File: config.mk
export PLATFORM = asap7
export DESIGN_NAME = uart_word_tx_flat
export DESIGN_NICKNAME = d
export VERILOG_FILES = /design/src/rtl/fir_uart_pkg.sv /design/src/rtl/uart_word_tx_if.sv /design/src/rtl/word_fifo.sv /design/src/rtl/uart_word_tx.sv /design/src/flat_wrapper.sv
export SDC_FILE = /design/constraint.sdc
export NUM_CORES = 1
export LEC_CHECK = 0
export BUFFER_PORTS_ARGS = -buffer_cell BUFx2_ASAP7_75t_R
export CORE_MARGIN = 0.75
export CORE_UTILIZATION = 55
export CORNER = WC
export DETAILED_ROUTE_END_ITERATION = 10
export PLACE_DENSITY = 0.79
export SYNTH_ARGS = -nofsm -noshare
export SYNTH_HDL_FRONTEND = slang
export SYNTH_SLANG_ARGS = --single-unit
export TNS_END_PERCENT = 100
File: constraint.sdc
# times in ps, capacitances in fF
create_clock -name clk -period 436 [get_ports clk]
set_input_delay 43.6 -clock clk [delete_from_list [all_inputs] [get_ports clk]]
set_output_delay 43.6 -clock clk [all_outputs]
set_load 5 [all_outputs]
File: src/rtl/fir_uart_pkg.sv
// Shared definitions for the FIR UART link: TX state encoding, baud divisor and byte order.
package fir_uart_pkg;

  localparam int WORD_W = 16;

  localparam logic [1:0] ST_IDLE  = 2'd0;
  localparam logic [1:0] ST_START = 2'd1;
  localparam logic [1:0] ST_DATA  = 2'd2;
  localparam logic [1:0] ST_STOP  = 2'd3;

  typedef enum logic [1:0] {
    IDLE  = ST_IDLE,
    START = ST_START,
    DATA  = ST_DATA,
    STOP  = ST_STOP
  } tx_state_e;

  // Low byte of each word goes on the line first.
  localparam bit LOW_FIRST = 1'b1;

  function automatic int calc_baud_div(input int clk_freq, input int baud);
    return clk_freq / baud;
  endfunction

endpackage

File: src/rtl/uart_word_tx_if.sv
// Word handshake between the wrapper controller (master) and the UART word transmitter (slave).
interface uart_word_tx_if;
  import fir_uart_pkg::*;

  logic [WORD_W-1:0] word_in;
  logic              word_valid;
  logic              word_ready;

  modport master (output word_in, output word_valid, input word_ready);
  modport slave  (input word_in, input word_valid, output word_ready);
endinterface

File: src/rtl/word_fifo.sv
// Synchronous word FIFO; pointers carry one extra wrap bit so full/empty come from an MSB compare.
module word_fifo #(
  parameter int WIDTH = 16,
  parameter int DEPTH = 4
) (
  input  logic             clk,
  input  logic             rst,
  input  logic             i_push,
  input  logic             i_pop,
  input  logic [WIDTH-1:0] i_din,
  output logic [WIDTH-1:0] o_dout,
  output logic             o_full,
  output logic             o_empty
);

  localparam int AW = (DEPTH > 1) ? $clog2(DEPTH) : 1;
  localparam logic [AW:0] PTR_INC = {{AW{1'b0}}, 1'b1};

  if ((DEPTH < 2) || ((DEPTH & (DEPTH - 1)) != 0)) begin : g_depth_chk
    $error("word_fifo: DEPTH must be a power of 2 and >= 2");
  end

  logic [AW:0]      r_wptr;
  logic [AW:0]      r_rptr;
  logic [WIDTH-1:0] r_mem [DEPTH];
  logic             w_do_push;
  logic             w_do_pop;

  assign o_empty   = (r_wptr == r_rptr);
  assign o_full    = (r_wptr[AW] != r_rptr[AW]) && (r_wptr[AW-1:0] == r_rptr[AW-1:0]);
  assign w_do_push = i_push && !o_full;
  assign w_do_pop  = i_pop && !o_empty;
  assign o_dout    = r_mem[r_rptr[AW-1:0]];

  // Read/write pointers; reset empties the FIFO.
  always_ff @(posedge clk or posedge rst) begin
    if (rst) begin
      r_wptr <= {(AW + 1){1'b0}};
      r_rptr <= {(AW + 1){1'b0}};
    end else begin
      if (w_do_push) r_wptr <= r_wptr + PTR_INC;
      if (w_do_pop)  r_rptr <= r_rptr + PTR_INC;
    end
  end

  // Storage array; contents are don't-care until written.
  always_ff @(posedge clk) begin
    if (w_do_push) r_mem[r_wptr[AW-1:0]] <= i_din;
  end

endmodule

File: src/rtl/uart_word_tx.sv
// Buffers 16-bit result words and sends each as two back-to-back 8N1 frames on TxD.
module uart_word_tx
  import fir_uart_pkg::*;
#(
  parameter int CLK_FREQ = 50_000_000,
  parameter int BAUD     = 115200,
  parameter int DEPTH    = 4
) (
  input  logic                 clk,
  input  logic                 rst,
  uart_word_tx_if.slave        word_if,
  output logic                 TxD,
  output logic                 TxD_busy,
  output logic                 fifo_full,
  output logic                 word_done
);

  localparam int BAUD_DIV = calc_baud_div(CLK_FREQ, BAUD);
  localparam int CW       = (BAUD_DIV > 2) ? $clog2(BAUD_DIV) : 1;
  localparam logic [CW-1:0] BIT_LAST = CW'(BAUD_DIV - 1);
  localparam logic [CW-1:0] CNT_INC  = CW'(1'b1);

  if (BAUD_DIV < 2) begin : g_baud_chk
    $error("uart_word_tx: BAUD_DIV = CLK_FREQ/BAUD must be >= 2");
  end

  tx_state_e           r_state, w_state_nxt;
  logic [CW-1:0]       r_baud_cnt, w_baud_nxt;
  logic [2:0]          r_bit_cnt, w_bit_nxt;
  logic [7:0]          r_shift, w_shift_nxt;
  logic [WORD_W-1:0]   r_hold, w_hold_nxt;
  logic                r_byte_sel, w_sel_nxt;
  logic                r_txd, w_txd_nxt;
  logic                r_word_done, w_done_nxt;

  logic                w_push;
  logic                w_pop;
  logic [WORD_W-1:0]   w_fifo_dout;
  logic                w_fifo_full;
  logic                w_fifo_empty;
  logic                w_bit_end;
  logic [7:0]          w_first_byte;
  logic [7:0]          w_second_byte;

  // Ready depends on fullness only; a same-cycle pop never opens a slot.
  assign w_push        = word_if.word_valid && !w_fifo_full;
  assign w_bit_end     = (r_baud_cnt == BIT_LAST);
  assign w_first_byte  = LOW_FIRST ? w_fifo_dout[7:0] : w_fifo_dout[15:8];
  assign w_second_byte = LOW_FIRST ? r_hold[15:8] : r_hold[7:0];

  word_fifo #(
    .WIDTH (WORD_W),
    .DEPTH (DEPTH)
  ) u_fifo (
    .clk     (clk),
    .rst     (rst),
    .i_push  (w_push),
    .i_pop   (w_pop),
    .i_din   (word_if.word_in),
    .o_dout  (w_fifo_dout),
    .o_full  (w_fifo_full),
    .o_empty (w_fifo_empty)
  );

  // Next-state and datapath decode for the frame sequencer.
  always_comb begin
    w_state_nxt = r_state;
    w_baud_nxt  = r_baud_cnt;
    w_bit_nxt   = r_bit_cnt;
    w_shift_nxt = r_shift;
    w_hold_nxt  = r_hold;
    w_sel_nxt   = r_byte_sel;
    w_txd_nxt   = r_txd;
    w_done_nxt  = 1'b0;
    w_pop       = 1'b0;
    case (r_state)
      IDLE: begin
        w_baud_nxt = {CW{1'b0}};
        if (!w_fifo_empty) begin
          w_pop       = 1'b1;
          w_hold_nxt  = w_fifo_dout;
          w_sel_nxt   = 1'b0;
          w_shift_nxt = w_first_byte;
          w_txd_nxt   = 1'b0;
          w_state_nxt = START;
        end else begin
          w_txd_nxt   = 1'b1;
          w_state_nxt = IDLE;
        end
      end
      START: begin
        w_baud_nxt = w_bit_end ? {CW{1'b0}} : r_baud_cnt + CNT_INC;
        if (w_bit_end) begin
          w_txd_nxt   = r_shift[0];
          w_shift_nxt = {1'b0, r_shift[7:1]};
          w_bit_nxt   = 3'd0;
          w_state_nxt = DATA;
        end else begin
          w_txd_nxt   = 1'b0;
        end
      end
      DATA: begin
        w_baud_nxt = w_bit_end ? {CW{1'b0}} : r_baud_cnt + CNT_INC;
        if (w_bit_end) begin
          if (r_bit_cnt == 3'd7) begin
            w_txd_nxt   = 1'b1;
            w_state_nxt = STOP;
          end else begin
            w_txd_nxt   = r_shift[0];
            w_shift_nxt = {1'b0, r_shift[7:1]};
            w_bit_nxt   = r_bit_cnt + 3'd1;
          end
        end else begin
          w_state_nxt = DATA;
        end
      end
      STOP: begin
        w_baud_nxt = w_bit_end ? {CW{1'b0}} : r_baud_cnt + CNT_INC;
        if (w_bit_end) begin
          // Second byte of a word starts straight from the stop bit, no idle gap.
          if (!r_byte_sel) begin
            w_sel_nxt   = 1'b1;
            w_shift_nxt = w_second_byte;
            w_txd_nxt   = 1'b0;
            w_state_nxt = START;
          end else begin
            w_done_nxt  = 1'b1;
            w_txd_nxt   = 1'b1;
            w_state_nxt = IDLE;
          end
        end else begin
          w_txd_nxt   = 1'b1;
        end
      end
      default: begin
        w_baud_nxt  = {CW{1'b0}};
        w_txd_nxt   = 1'b1;
        w_state_nxt = IDLE;
      end
    endcase
  end

  // Sequencer state and datapath registers; reset aborts any frame in flight.
  always_ff @(posedge clk or posedge rst) begin
    if (rst) begin
      r_state     <= IDLE;
      r_baud_cnt  <= {CW{1'b0}};
      r_bit_cnt   <= 3'd0;
      r_shift     <= 8'h00;
      r_hold      <= {WORD_W{1'b0}};
      r_byte_sel  <= 1'b0;
      r_txd       <= 1'b1;
      r_word_done <= 1'b0;
    end else begin
      r_state     <= w_state_nxt;
      r_baud_cnt  <= w_baud_nxt;
      r_bit_cnt   <= w_bit_nxt;
      r_shift     <= w_shift_nxt;
      r_hold      <= w_hold_nxt;
      r_byte_sel  <= w_sel_nxt;
      r_txd       <= w_txd_nxt;
      r_word_done <= w_done_nxt;
    end
  end

  assign TxD                = r_txd;
  assign word_done          = r_word_done;
  assign fifo_full          = w_fifo_full;
  assign word_if.word_ready = !w_fifo_full;
  assign TxD_busy           = (r_state != IDLE) || !w_fifo_empty;

endmodule

File: src/flat_wrapper.sv
// flat-port wrapper written by rule: the top's interface ports become plain ports
module uart_word_tx_flat import fir_uart_pkg::*;
#(
  parameter int CLK_FREQ = 50_000_000,
  parameter int BAUD     = 115200,
  parameter int DEPTH    = 4
)
  (clk, rst, TxD, TxD_busy, fifo_full, word_done, word_if_word_in, word_if_word_valid, word_if_word_ready);
  uart_word_tx_if word_if_i ();
  input  logic clk;
  input  logic rst;
  output logic TxD;
  output logic TxD_busy;
  output logic fifo_full;
  output logic word_done;
  input wire logic [$bits(word_if_i.word_in)-1:0] word_if_word_in;
  input wire logic [$bits(word_if_i.word_valid)-1:0] word_if_word_valid;
  output wire logic [$bits(word_if_i.word_ready)-1:0] word_if_word_ready;
  assign word_if_i.word_in = word_if_word_in;
  assign word_if_i.word_valid = word_if_word_valid;
  assign word_if_word_ready = word_if_i.word_ready;
  uart_word_tx #(.CLK_FREQ(CLK_FREQ), .BAUD(BAUD), .DEPTH(DEPTH)) u_core (.clk(clk), .rst(rst), .word_if(word_if_i), .TxD(TxD), .TxD_busy(TxD_busy), .fifo_full(fifo_full), .word_done(word_done));
endmodule
File: asap7_excerpts/config.mk
# Excerpt of asap7/config.mk
# The design's config.mk overrides what is set with ?=.
export DONT_USE_CELLS          = *x1p*_ASAP7* *xp*_ASAP7*
export DONT_USE_CELLS          += SDF* ICG*
export MIN_ROUTING_LAYER       ?= M2
export MIN_CLK_ROUTING_LAYER   ?= M4
export MAX_ROUTING_LAYER       ?= M7
File: asap7_excerpts/tech.lef
# Excerpt of asap7/lef/asap7_tech_1x_201209.lef
LAYER M2
  TYPE ROUTING ;
  DIRECTION HORIZONTAL ;
  WIDTH 0.018 ;
  PITCH 0.045 0.036 ;
END M2
LAYER M3
  TYPE ROUTING ;
  DIRECTION VERTICAL ;
  PITCH 0.036 ;
  WIDTH 0.018 ;
END M3
LAYER M4
  TYPE ROUTING ;
  DIRECTION HORIZONTAL ;
  PITCH 0.048 ;
  WIDTH 0.024 ;
END M4
LAYER M5
  TYPE ROUTING ;
  DIRECTION VERTICAL ;
  PITCH 0.048 ;
  WIDTH 0.024 ;
END M5
LAYER M6
  TYPE ROUTING ;
  DIRECTION HORIZONTAL ;
  PITCH 0.064 ;
  WIDTH 0.032 ;
END M6
LAYER M7
  TYPE ROUTING ;
  DIRECTION VERTICAL ;
  PITCH 0.064 ;
  WIDTH 0.032 ;
  TYPE ROUTING ;
  DIRECTION VERTICAL ;
END M7
# Excerpt of asap7/lef/asap7sc7p5t_28_R_1x_220121a.lef
SITE asap7sc7p5t
  CLASS CORE ;
  SIZE 0.054 BY 0.270 ;
END asap7sc7p5t
File: asap7_excerpts/setRC.tcl
# Excerpt of asap7/setRC.tcl
# Resistance in kohm and capacitance in fF, per um of wire. Final timing uses extracted values instead.
set_layer_rc -layer M2 -resistance 4.62311E-02 -capacitance 1.84542E-01
set_layer_rc -layer M3 -resistance 3.63251E-02 -capacitance 1.53955E-01
set_layer_rc -layer M4 -resistance 2.03083E-02 -capacitance 1.89434E-01
set_layer_rc -layer M5 -resistance 1.93005E-02 -capacitance 1.71593E-01
set_layer_rc -layer M6 -resistance 1.18619E-02 -capacitance 1.76146E-01
set_layer_rc -layer M7 -resistance 1.25311E-02 -capacitance 1.47030E-01
set_wire_rc -signal -resistance 3.23151E-02 -capacitance 1.73323E-01
set_wire_rc -clock -resistance 5.13971E-02 -capacitance 1.44549E-01
File: asap7_excerpts/cells.lib
/* Excerpt of the cell library that the flow read, with its values unchanged. It holds, for a
   selection of cell families, the type with the most total area after synthesis. It also covers
   part of the worst setup path after layout. Delay tables are given for some arcs of that path. The
   other tables are samples, cut to their first index points. Units and nominal conditions, the same
   in each file, are given once. Other cells, attributes and tables are omitted. */
/* asap7/lib/NLDM/asap7sc7p5t_INVBUF_RVT_SS_nldm_220122.lib.gz */
library (asap7sc7p5t_INVBUF_RVT_SS_nldm_211120) {
  delay_model : table_lookup;
  capacitive_load_unit (1,ff);
  leakage_power_unit : "1pW";
  time_unit : "1ps";
  voltage_unit : "1V";
  nom_temperature : 100;
  nom_voltage : 0.63;
  operating_conditions (PVT_0P63V_100C) {
    process : 1;
    temperature : 100;
    voltage : 0.63;
  }
  lu_table_template (delay_template_7x7_x1) {
    variable_1 : input_net_transition;
    variable_2 : total_output_net_capacitance;
  }
  cell (BUFx6f_ASAP7_75t_R) {
    area : 0.1458;
    pin (Y) {
      direction : output;
      function : "A";
      timing () {
        related_pin : "A";
        timing_sense : positive_unate;
        timing_type : combinational;
        cell_fall (delay_template_7x7_x1) {
          index_1 ("5, 10, 20, 40, 80, 160, 320");
          index_2 ("2.88, 5.76, 11.52, 23.04, 46.08, 92.16, 184.32");
          values ( \
            "23.4347, 26.8166, 32.4494, 42.4492, 61.4884, 99.0754, 174.014", \
            "25.3251, 28.6431, 34.2268, 44.2316, 63.2571, 100.827, 175.808", \
            "28.8082, 32.1925, 37.8381, 47.8333, 66.8814, 104.484, 179.415", \
            "35.6888, 39.0962, 44.7122, 54.6717, 73.7153, 111.175, 186.126", \
            "45.8207, 49.4843, 55.4354, 65.6246, 84.6795, 122.125, 197.015", \
            "59.1864, 63.2342, 69.599, 80.1976, 99.4632, 136.81, 211.456", \
            "76.2117, 80.7925, 87.8708, 99.0524, 118.571, 156.154, 230.7" \
          );
        }
      }
    }
    pin (A) {
      direction : input;
      capacitance : 1.11924;
    }
  }
}
/* asap7/lib/NLDM/asap7sc7p5t_OA_RVT_SS_nldm_211120.lib.gz */
library (asap7sc7p5t_OA_RVT_SS_nldm_211120) {
  cell (OA21x2_ASAP7_75t_R) {
    area : 0.10206;
    leakage_power () {
      value : 2495.68;
    }
    pin (Y) {
      direction : output;
      function : "(A1 * B) + (A2 * B)";
    }
    pin (A1) {
      direction : input;
      capacitance : 0.513005;
    }
    pin (A2) {
      direction : input;
      capacitance : 0.542924;
    }
    pin (B) {
      direction : input;
      capacitance : 0.531608;
    }
  }
}
/* asap7/lib/NLDM/asap7sc7p5t_SEQ_RVT_SS_nldm_220123.lib */
library (asap7sc7p5t_SEQ_RVT_SS_nldm_220123) {
  lu_table_template (delay_template_7x7) {
    variable_1 : input_net_transition;
    variable_2 : total_output_net_capacitance;
  }
  power_lut_template (passive_power_template_7x1) {
    variable_1 : input_transition_time;
  }
  cell (DFFASRHQNx1_ASAP7_75t_R) {
    area : 0.37908;
    pin (QN) {
      direction : output;
      function : "IQN";
      timing () {
        related_pin : "CLK";
        timing_sense : non_unate;
        timing_type : rising_edge;
        cell_fall (delay_template_7x7) {
          index_1 ("5, 10, 20, 40, 80, 160, 320");
          index_2 ("0.72, 1.44, 2.88, 5.76, 11.52, 23.04, 46.08");
          values ( \
            "80.3453, 89.6984, 103.894, 124.444, 157.11, 215.258, 327.35", \
            "82.1774, 91.5516, 105.75, 126.286, 158.988, 217.08, 329.112", \
            "85.879, 95.2297, 109.433, 129.978, 162.66, 220.817, 332.963", \
            "92.7843, 102.134, 116.347, 136.878, 169.595, 227.733, 339.94", \
            "103.8, 113.186, 127.4, 147.952, 180.674, 238.76, 350.848", \
            "119.48, 128.851, 143.06, 163.615, 196.357, 254.443, 366.515", \
            "141.763, 151.05, 165.217, 185.76, 218.484, 276.574, 388.898" \
          );
        }
      }
    }
    pin (CLK) {
      direction : input;
      capacitance : 0.433982;
    }
    pin (D) {
      direction : input;
      capacitance : 0.527811;
    }
    pin (RESETN) {
      direction : input;
      capacitance : 0.704025;
    }
    pin (SETN) {
      direction : input;
      capacitance : 1.02641;
    }
    ff (IQN,IQNN) {
      clear : "!SETN";
      clocked_on : "CLK";
      next_state : "!D";
      preset : "!RESETN";
    }
  }
  cell (DFFHQNx1_ASAP7_75t_R) {
    area : 0.2916;
    leakage_power () {
      value : 3148.24;
    }
    pin (QN) {
      direction : output;
      function : "IQN";
    }
    pin (CLK) {
      direction : input;
      capacitance : 0.446638;
      internal_power () {
        when : "(!D * !QN)";
        fall_power (passive_power_template_7x1) {
          index_1 ("5, 10");
          values ( \
            "0.451302, 0.449199" \
          );
        }
      }
    }
    pin (D) {
      direction : input;
      capacitance : 0.524726;
    }
    ff (IQN,IQNN) {
      clocked_on : "CLK";
      next_state : "!D";
    }
  }
}
/* asap7/lib/NLDM/asap7sc7p5t_SIMPLE_RVT_SS_nldm_211120.lib.gz */
library (asap7sc7p5t_SIMPLE_RVT_SS_nldm_211120) {
  lu_table_template (delay_template_7x7_x1) {
    variable_1 : input_net_transition;
    variable_2 : total_output_net_capacitance;
  }
  cell (NAND2x1_ASAP7_75t_R) {
    area : 0.08748;
    leakage_power () {
      value : 1019.9;
    }
    pin (Y) {
      direction : output;
      function : "(!A) + (!B)";
    }
    pin (A) {
      direction : input;
      capacitance : 0.924899;
    }
    pin (B) {
      direction : input;
      capacitance : 0.924444;
    }
  }
  cell (OR3x1_ASAP7_75t_R) {
    area : 0.08748;
    pin (Y) {
      direction : output;
      function : "(A) + (B) + (C)";
      timing () {
        related_pin : "B";
        timing_sense : positive_unate;
        timing_type : combinational;
        cell_fall (delay_template_7x7_x1) {
          index_1 ("5, 10, 20, 40, 80, 160, 320");
          index_2 ("0.72, 1.44, 2.88, 5.76, 11.52, 23.04, 46.08");
          values ( \
            "42.4077, 47.9222, 56.9502, 72.4398, 101.04, 156.972, 268.35", \
            "43.5176, 49.032, 58.0555, 73.559, 102.169, 158.074, 269.471", \
            "45.6194, 51.1394, 60.1678, 75.676, 104.29, 160.214, 271.598", \
            "49.9718, 55.5064, 64.4964, 80.0209, 108.62, 164.55, 275.939", \
            "57.4705, 63.2275, 72.5394, 88.192, 116.881, 172.776, 284.184", \
            "68.266, 74.3146, 83.9435, 100.062, 129.31, 185.488, 296.961", \
            "84.5039, 91.0734, 101.278, 117.925, 147.395, 203.894, 316.015" \
          );
        }
      }
    }
    pin (A) {
      direction : input;
      capacitance : 0.549179;
    }
    pin (B) {
      direction : input;
      capacitance : 0.510903;
    }
    pin (C) {
      direction : input;
      capacitance : 0.511424;
    }
  }
}
**After elaboration in Yosys (flattened, before gate mapping)**

Memories as Yosys holds them, arrays and structs flattened.
Cells that the tools add are included.

- Eq/ne operators: 15
- Mux-type cells: 36
- Add/subtract/negate cells: 4
- Reduce and logical (&&, ||, !) cells: 17
- Bitwise operators: 1

Operators by type and width:

| operator | count |
|---|---|
| 8-bit two-way mux | 6 |
| 8-bit one-hot mux with 4 select lines | 1 |
| 9-bit one-hot mux with 2 select lines | 1 |
| 1-bit two-way mux | 16 |
| 3-bit by 1-bit adder with 3-bit output (second input constant) | 3 |
| 9-bit by 1-bit adder with 9-bit output (second input constant) | 1 |
| 9-bit equality test (second input constant) | 1 |
| 3-bit two-way mux | 3 |
| 9-bit two-way mux | 1 |
| 2-bit two-way mux | 4 |
| 2-bit one-hot mux with 4 select lines | 1 |
| 2-bit by 1-bit inequality test with 1-bit output (second input constant) | 3 |
| 2-bit inequality test (second input constant) | 3 |
| 3-bit one-hot mux with 2 select lines | 1 |
| 3-bit AND reduction | 2 |
| 6-bit AND reduction | 1 |
| 2-bit nonzero test | 3 |
| 2-bit equality test (second input constant) | 2 |
| 1-bit logical AND | 4 |
| 1-bit one-hot mux with 4 select lines | 1 |
| 4-bit AND reduction | 1 |
| 3-bit equality test | 1 |
| 3-bit equality test (second input constant) | 1 |
| 3-bit inequality test (second input constant) | 1 |
| 10 further kinds | 11 |

- Logic and storage cells: 84
- RAM bits: 64
- Memories kept: 1
- Register bits after elaboration: 47
- Input port bits: 19

Memories:

| name | words | bits a word | rd ports | clocked after Yosys merged registers in | wr ports | RTL line | RTL |
|---|---|---|---|---|---|---|---|
| u_core.u_fifo.r_mem | 4 | 16 | 1 | 0 | 1 | word_fifo.sv:25 | `logic [WIDTH-1:0] r_mem [DEPTH];` |

**Depth between registers and ports, before layout**

- Depth after elaboration: 7
- Mapped depth: 7
- Mapped depth without buffers: 5

**Cells and area by module**

Synthesis repeated with hierarchy kept, for this count alone.

- Cell total of the unflattened synthesis: 631
- Area total of the unflattened synthesis: 81.750 um^2

Modules (own cells, without submodules):

| module | area each (um^2) | cells an instance | seq. area each (um^2) | times used |
|---|---|---|---|---|
| word_fifo | 49.557 | 390 | 20.937 | 1 |
| uart_word_tx | 32.193 | 241 | 12.510 | 1 |

**Worst setup path after synthesis**

OpenSTA, ideal clock, no wires.

- Kind: register to register
- From: register u_core.u_fifo.r_wptr[0]
- To: memory u_core.u_fifo.r_mem[2][15]
- Period minus slack after synthesis: 446.6 ps
- Data required time: 407.8 ps
- Buffers on the path: 1
- Data arrival time: 418.4 ps
- Path slack: -10.6 ps
- Cell stages (with the launch flop): 7
- Cells stage by stage: DFFASRHQNx1 -> XOR2x2 -> NOR3x2 -> OR4x2 -> BUFx6f -> NAND2x1 -> OA21x2

- Cells in the longest elaborated chain, start to end: 7

Ends and longest elaborated chain:

| element | RTL line | RTL |
|---|---|---|
| start: declaration | word_fifo.sv:23 | `logic [AW:0] r_wptr;` |
| start signal: assignment | word_fifo.sv:38 | `r_wptr <= {(AW + 1){1'b0}};` |
| start signal: assignment | word_fifo.sv:41 | `if (w_do_push) r_wptr <= r_wptr + PTR_INC;` |
| 2-bit equality test (*) | word_fifo.sv:30 | `assign o_full = (r_wptr[AW] != r_rptr[AW]) && (r_wptr[AW-1:0] == r_rptr[AW-1:0]);` |
| 1-bit logical AND (*) | word_fifo.sv:30 |  |
| named net fifo_full | flat_wrapper.sv:14 | `output logic fifo_full;` |
| 1-bit logical NOT (*) | word_fifo.sv:31, uart_word_tx.sv:46 |  |
| 1-bit logical AND | uart_word_tx.sv:46 | `assign w_push = word_if.word_valid && !w_fifo_full;` |
| 1-bit logical AND (*) | word_fifo.sv:31 | `assign w_do_push = i_push && !o_full;` |
| 1-bit two-way mux (*) | word_fifo.sv:48 | `if (w_do_push) r_mem[r_wptr[AW-1:0]] <= i_din;` |
| 1-bit two-way mux (implied by the code) (*) | word_fifo.sv:48 |  |
| end: declaration | word_fifo.sv:25 |  |

The timed path passes the listed nets; every way through them passes the cells marked *.

**Worst setup path in the final report**

- From: register u_core.u_fifo.r_rptr[1]
- To: output port TxD_busy

- Cells in the longest elaborated chain, start to end: 3

Ends and longest elaborated chain:

| element | RTL line | RTL |
|---|---|---|
| start: declaration | word_fifo.sv:24 | `logic [AW:0] r_rptr;` |
| start signal: assignment | word_fifo.sv:39 | `r_rptr <= {(AW + 1){1'b0}};` |
| start signal: assignment | word_fifo.sv:42 | `if (w_do_pop) r_rptr <= r_rptr + PTR_INC;` |
| 3-bit equality test | word_fifo.sv:29 | `assign o_empty = (r_wptr == r_rptr);` |
| 1-bit logical NOT | - |  |
| 1-bit logical OR | uart_word_tx.sv:170 | `assign TxD_busy = (r_state != IDLE) \|\| !w_fifo_empty;` |
| end: declaration | flat_wrapper.sv:13 | `output logic TxD_busy;` |

Every way passes these cells.

**The excerpt's cells in the synthesized netlist**

Cells by type:

| cell type | count | area (um^2) |
|---|---|---|
| DFFHQNx1 | 64 | 18.662 |
| DFFASRHQNx1 | 39 | 14.784 |
| NAND2x1 | 73 | 6.386 |
| OA21x2 | 59 | 6.022 |
| OR3x1 | 11 | 0.962 |
| BUFx6f | 4 | 0.583 |
| types not in the excerpt (26) | 266 | 25.544 |
| total | 516 | 72.944 |

**Worst setup path after layout, arc by arc**

Loads are pin plus wire capacitance. Wire resistance can move a delay away from a plain table lookup.

- Kind: register to output
- Launch clock arrival: 98.7 ps

Arcs:

| cell type | pins | edges | input wire delay (ps) | input transition (ps) | output load (fF) | arc delay (ps) |
|---|---|---|---|---|---|---|
| DFFASRHQNx1 | CLK->QN | rise->fall | 0.0 | 46.6 | 2.30 | 112.4 |
| XOR2x2 | A->Y | fall->fall | 0.2 | 54.8 | 5.29 | 67.4 |
| OR3x1 | B->Y | fall->fall | 0.4 | 39.6 | 1.34 | 54.6 |
| OR2x2 | B->Y | fall->fall | 0.2 | 25.2 | 2.05 | 42.5 |
| BUFx6f | A->Y | fall->fall | 0.3 | 21.0 | 5.16 | 31.7 |

- Data arrival time: 408.6 ps
- Data required time: 392.4 ps
- Path slack: -16.2 ps

==> key figures <==
Run status
  • Status: finished with violations
  • Failing checks: setup timing

CTS
  • # clock sinks: just over 100
  • Worst-path clk slew: ~47 ps
  • Clock Tree Buf Depth: 2
  • Root buffer cell: BUFx4
  • CTS tree: done
  • Clock insertion delay at the later pin of the skew report: 99 ps
  • Num CTS Buffers: 9
  • H-tree levels: 3

Detailed routing
  • Drc violations: 0
  • Final WL: 1289 um
  • Remaining antenna violation count: 0
  • Vias: 4,892
  • Initial drt markers: 98
  • Initial DRT Pass Iterations: 4
  • Vias/cell: 6.823
  • Wire length per cell: roughly 1.8 um

Pwr
  • Power Total: 0.8177 mW
  • PD cells: ~9600 nW/um^2
  • Pleak: 1000 nW
  • Peak supply drop: between 3 and 4 mV

Worst setup path
  • Reg2reg setup slack: -4 ps
  • Crit Path Max Fanout: 4
  • Arr. time, crit path: 409 ps
  • Nature of the critical path startpoint: flip-flop
  • Top Family by Delay on Critical Path: flip-flops
  • Worst path max stage delay: 112 ps
  • CP Class: reg -> out
  • Req. time, crit path: 392 ps
  • CP Capture Type: primary output
  • Slowest stage cell, crit path: DFFASRHQNx1
  • Crit path buf inv count: 1
  • Critical Path, Cell by Cell: XOR2x2, OR3x1, OR2x2, BUFx6f

Global route
  • Grt M2 use: between 20% and 30%
  • Busiest layer in global routing: M2
  • Largest net degree at the start of global routing: 40
  • Congestion Overflow GR: 0
  • M4 Use GR: 2.477%
  • M3 usage: 20.04%
  • Number of global-route vias before repair: between 4k and 5k
  • First-pass GRT wire length: 2059 um
  • Total track usage: 9.470%

Final layout
  • Post-route insts no fill: 717
  • Layout area overhead: 17.03%
  • # diodes: 0
  • Nets: 647
  • Post-Layout Inst Area: 85.37 um^2
  • Layout cell share with drive strength beyond 1: 41.23%
  • FILL cells: 633

Placement
  • Port bufs: 23
  • Area after DPL: between 70 and 80 um^2
  • Placer Congestion: about 0.55
  • Dpl cells: 655
  • Post-DP HPWL: 838.9 um
  • Place WS: -2.099 ps

Timing
  • RSZ-0062 raised after global routing: true
  • Fin. Hold Viols: 0
  • FMAX: 2.211 GHz
  • Worst Tran Pin Value: 173.1 ps
  • Slew Viols, Final: 0
  • Fin crit share: 103.7%
  • Post-layout min period: 452.2 ps
  • Final worst slack: -16.22 ps
  • Final setup fails: 8
  • Headroom to the max-slew limit: a little under half
  • WHS: approximately 1.3 ps
  • Clock Skews: 7.271 ps

Die
  • Num ports: 24
  • Core area: 130.4 um^2
  • Initial core utilization: between 50% and 60%
  • Die width: 13.02 um
  • Die Ht: 13.02 um
  • # rows: 42
  • DIE AREA: 169.4 um^2

Yosys
  • Post-synth top cells: 73 x NAND2x1, 64 x DFFHQNx1, 60 x AO21x1
  • Cell area after synthesis: 72.94 um^2
  • Register area share after synthesis: 45.85%
  • Asr flop ratio synth: 37.86%
  • Ys Warns: 1
  • Area leader, netlist: DFFHQNx1
  • Synth Instances: 516
  • Most used flip-flop cell after synthesis: DFFHQNx1
  • Leading post-synthesis cells by cell area: DFFHQNx1 26%, DFFASRHQNx1 20%, NAND2x1 8.8%
  • Most numerous cell in the Yosys netlist: NAND2x1
  • Yosys cell types: 32
  • Top-area cell type share of the netlist area: roughly 26%
  • Seq cells post-synth: 103
  • Syn_area_per_cell: 0.1414 um^2

Hold path
  • Tightest Hold Check Type: in -> async

Flow run
  • Max_cap viols: 0
[metrics by stage]
step	setup TNS (ps)	utilization (%)
4_1_cts	-23.56	63.47
3_3_place_gp	0	60.23
6_report	-36.60	65.45
2_1_floorplan	-123.3	-
3_5_place_dp	-2.099	60.23
5_1_grt	-123.1	65.45
[routing by layer]
metal | vias to the layer above | wire length (um) | part of all wire [%]
M1 | 1924 | - | -
M2 | 2708 | 485 | 38
M3 | 225 | 692 | 54
M4 | 35 | 87 | 6.7
M5 | 0 | 23 | 1.8
M6 | 0 | 0 | 0
M7 | - | 0 | 0
[final timing paths]
| kind | start | to | cells past startpoint |
|---|---|---|---|
| setup / recovery | u_core.u_fifo.r_rptr[1] | TxD_busy | 4 |
| hold / removal | rst | u_core.u_fifo.r_wptr[0] | 3 |
| setup reg to reg | u_core.u_fifo.r_wptr[2] | u_core.u_fifo.r_mem[2][6] | 7 |
| hold reg to reg | u_core.u_fifo.r_mem[0][7] | u_core.u_fifo.r_mem[0][7] | 1 |
| max in group asynchronous | rst | u_core.r_hold[15] | 4 |
| min in group clk | word_if_word_in[6] | u_core.u_fifo.r_mem[0][6] | 3 |
[worst reg2reg max path, stage by stage, from the launching register on]
cell         delay, ps
DFFASRHQNx1        104
BUFx2               40
XNOR2x2             52
NOR3x2              29
OR4x2               92
BUFx6f              47
NAND2x1             22
OA21x2              34
[power breakdown]
part	internal, mW	total [mW]	switching [mW]
sequential	0.328	0.375	0.0465
clock	0.0510	0.128	0.0767
combinational	0.188	0.315	0.127
[layout by cell type (no fill, tap or decap), types with 2 or more instances in the layout]
| cell type | count |
|---|---|
| AND3x1 | 11 |
| OR2x2 | 9 |
| NAND3x1 | 2 |
| OA21x2 | 59 |
| DFFHQNx1 | 64 |
| AND3x4 | 3 |
| BUFx2 | 76 |
| OR3x1 | 11 |
| NAND2x2 | 3 |
| BUFx10 | 3 |
| AO22x1 | 5 |
| BUFx6f | 8 |
| AND4x1 | 3 |
| XNOR2x2 | 4 |
| INVx3 | 2 |
| INVx2 | 2 |
| AOI21x1 | 10 |
| CKINVDCx5p33 | 2 |
| OA31x2 | 3 |
| NOR2x1 | 19 |
| NAND2x1 | 70 |
| OR4x1 | 2 |
| XOR2x2 | 8 |
| AND2x2 | 41 |
| OAI22x1 | 5 |
| INVx1 | 19 |
| AO21x1 | 60 |
| TIEHIx1 | 39 |
| BUFx3 | 6 |
| DFFASRHQNx1 | 39 |
| OA211x2 | 16 |
| BUFx4 | 9 |
| OAI21x1 | 10 |
[final cells by class]
type	count	area [um^2]	share of cell area, %
clock buffer	11	1.327	1.554
timing repair buffer	94	7.932	9.291
tap	84	2.449	2.869
multi-input combinational	359	36.32	42.54
clock inverter	5	1.166	1.366
inverter	22	1.021	1.196
sequential	103	33.45	39.18
tie	39	1.706	1.998
[cells by family (layout without fill, tap and decap cells)]
| logic type | after synthesis | in the layout | share of synthesized area, % |
|---|---|---|---|
| and+or+nand+nor | 175 | 177 | 21.87 |
| AOI/OAI and AO/OA | 170 | 170 | 24.49 |
| xor gates and xnor gates | 12 | 12 | 2.638 |
| buffers and inverters | 55 | 132 | 5.097 |
| DFF | 103 | 103 | 45.85 |
| other | 1 | 39 | 0.05996 |
[registers in the layout, indices dropped and copies added (netlist names)]
signal / cells
u_core.r_hold: 8
u_core.u_fifo.r_mem: 64
u_core.r_bit_cnt: 3
u_core.TxD: 1
u_core.r_baud_cnt: 9
u_core.r_byte_sel: 1
u_core.r_state: 2
u_core.r_shift: 8
u_core.u_fifo.r_wptr: 3
u_core.u_fifo.r_rptr: 3
u_core.word_done: 1
[timing repair]
item | CTS | global route
cloned | 0 | 4
setup endpoints to repair | 6 | 52
setup buffers | 5 | 8
hold buffers | 17 | 12
pin swaps | 3 | 5
gates resized for setup | 6 | 18
endpoints found under the hold margin | 87 | 33
(Power assumes the default switching activity.)
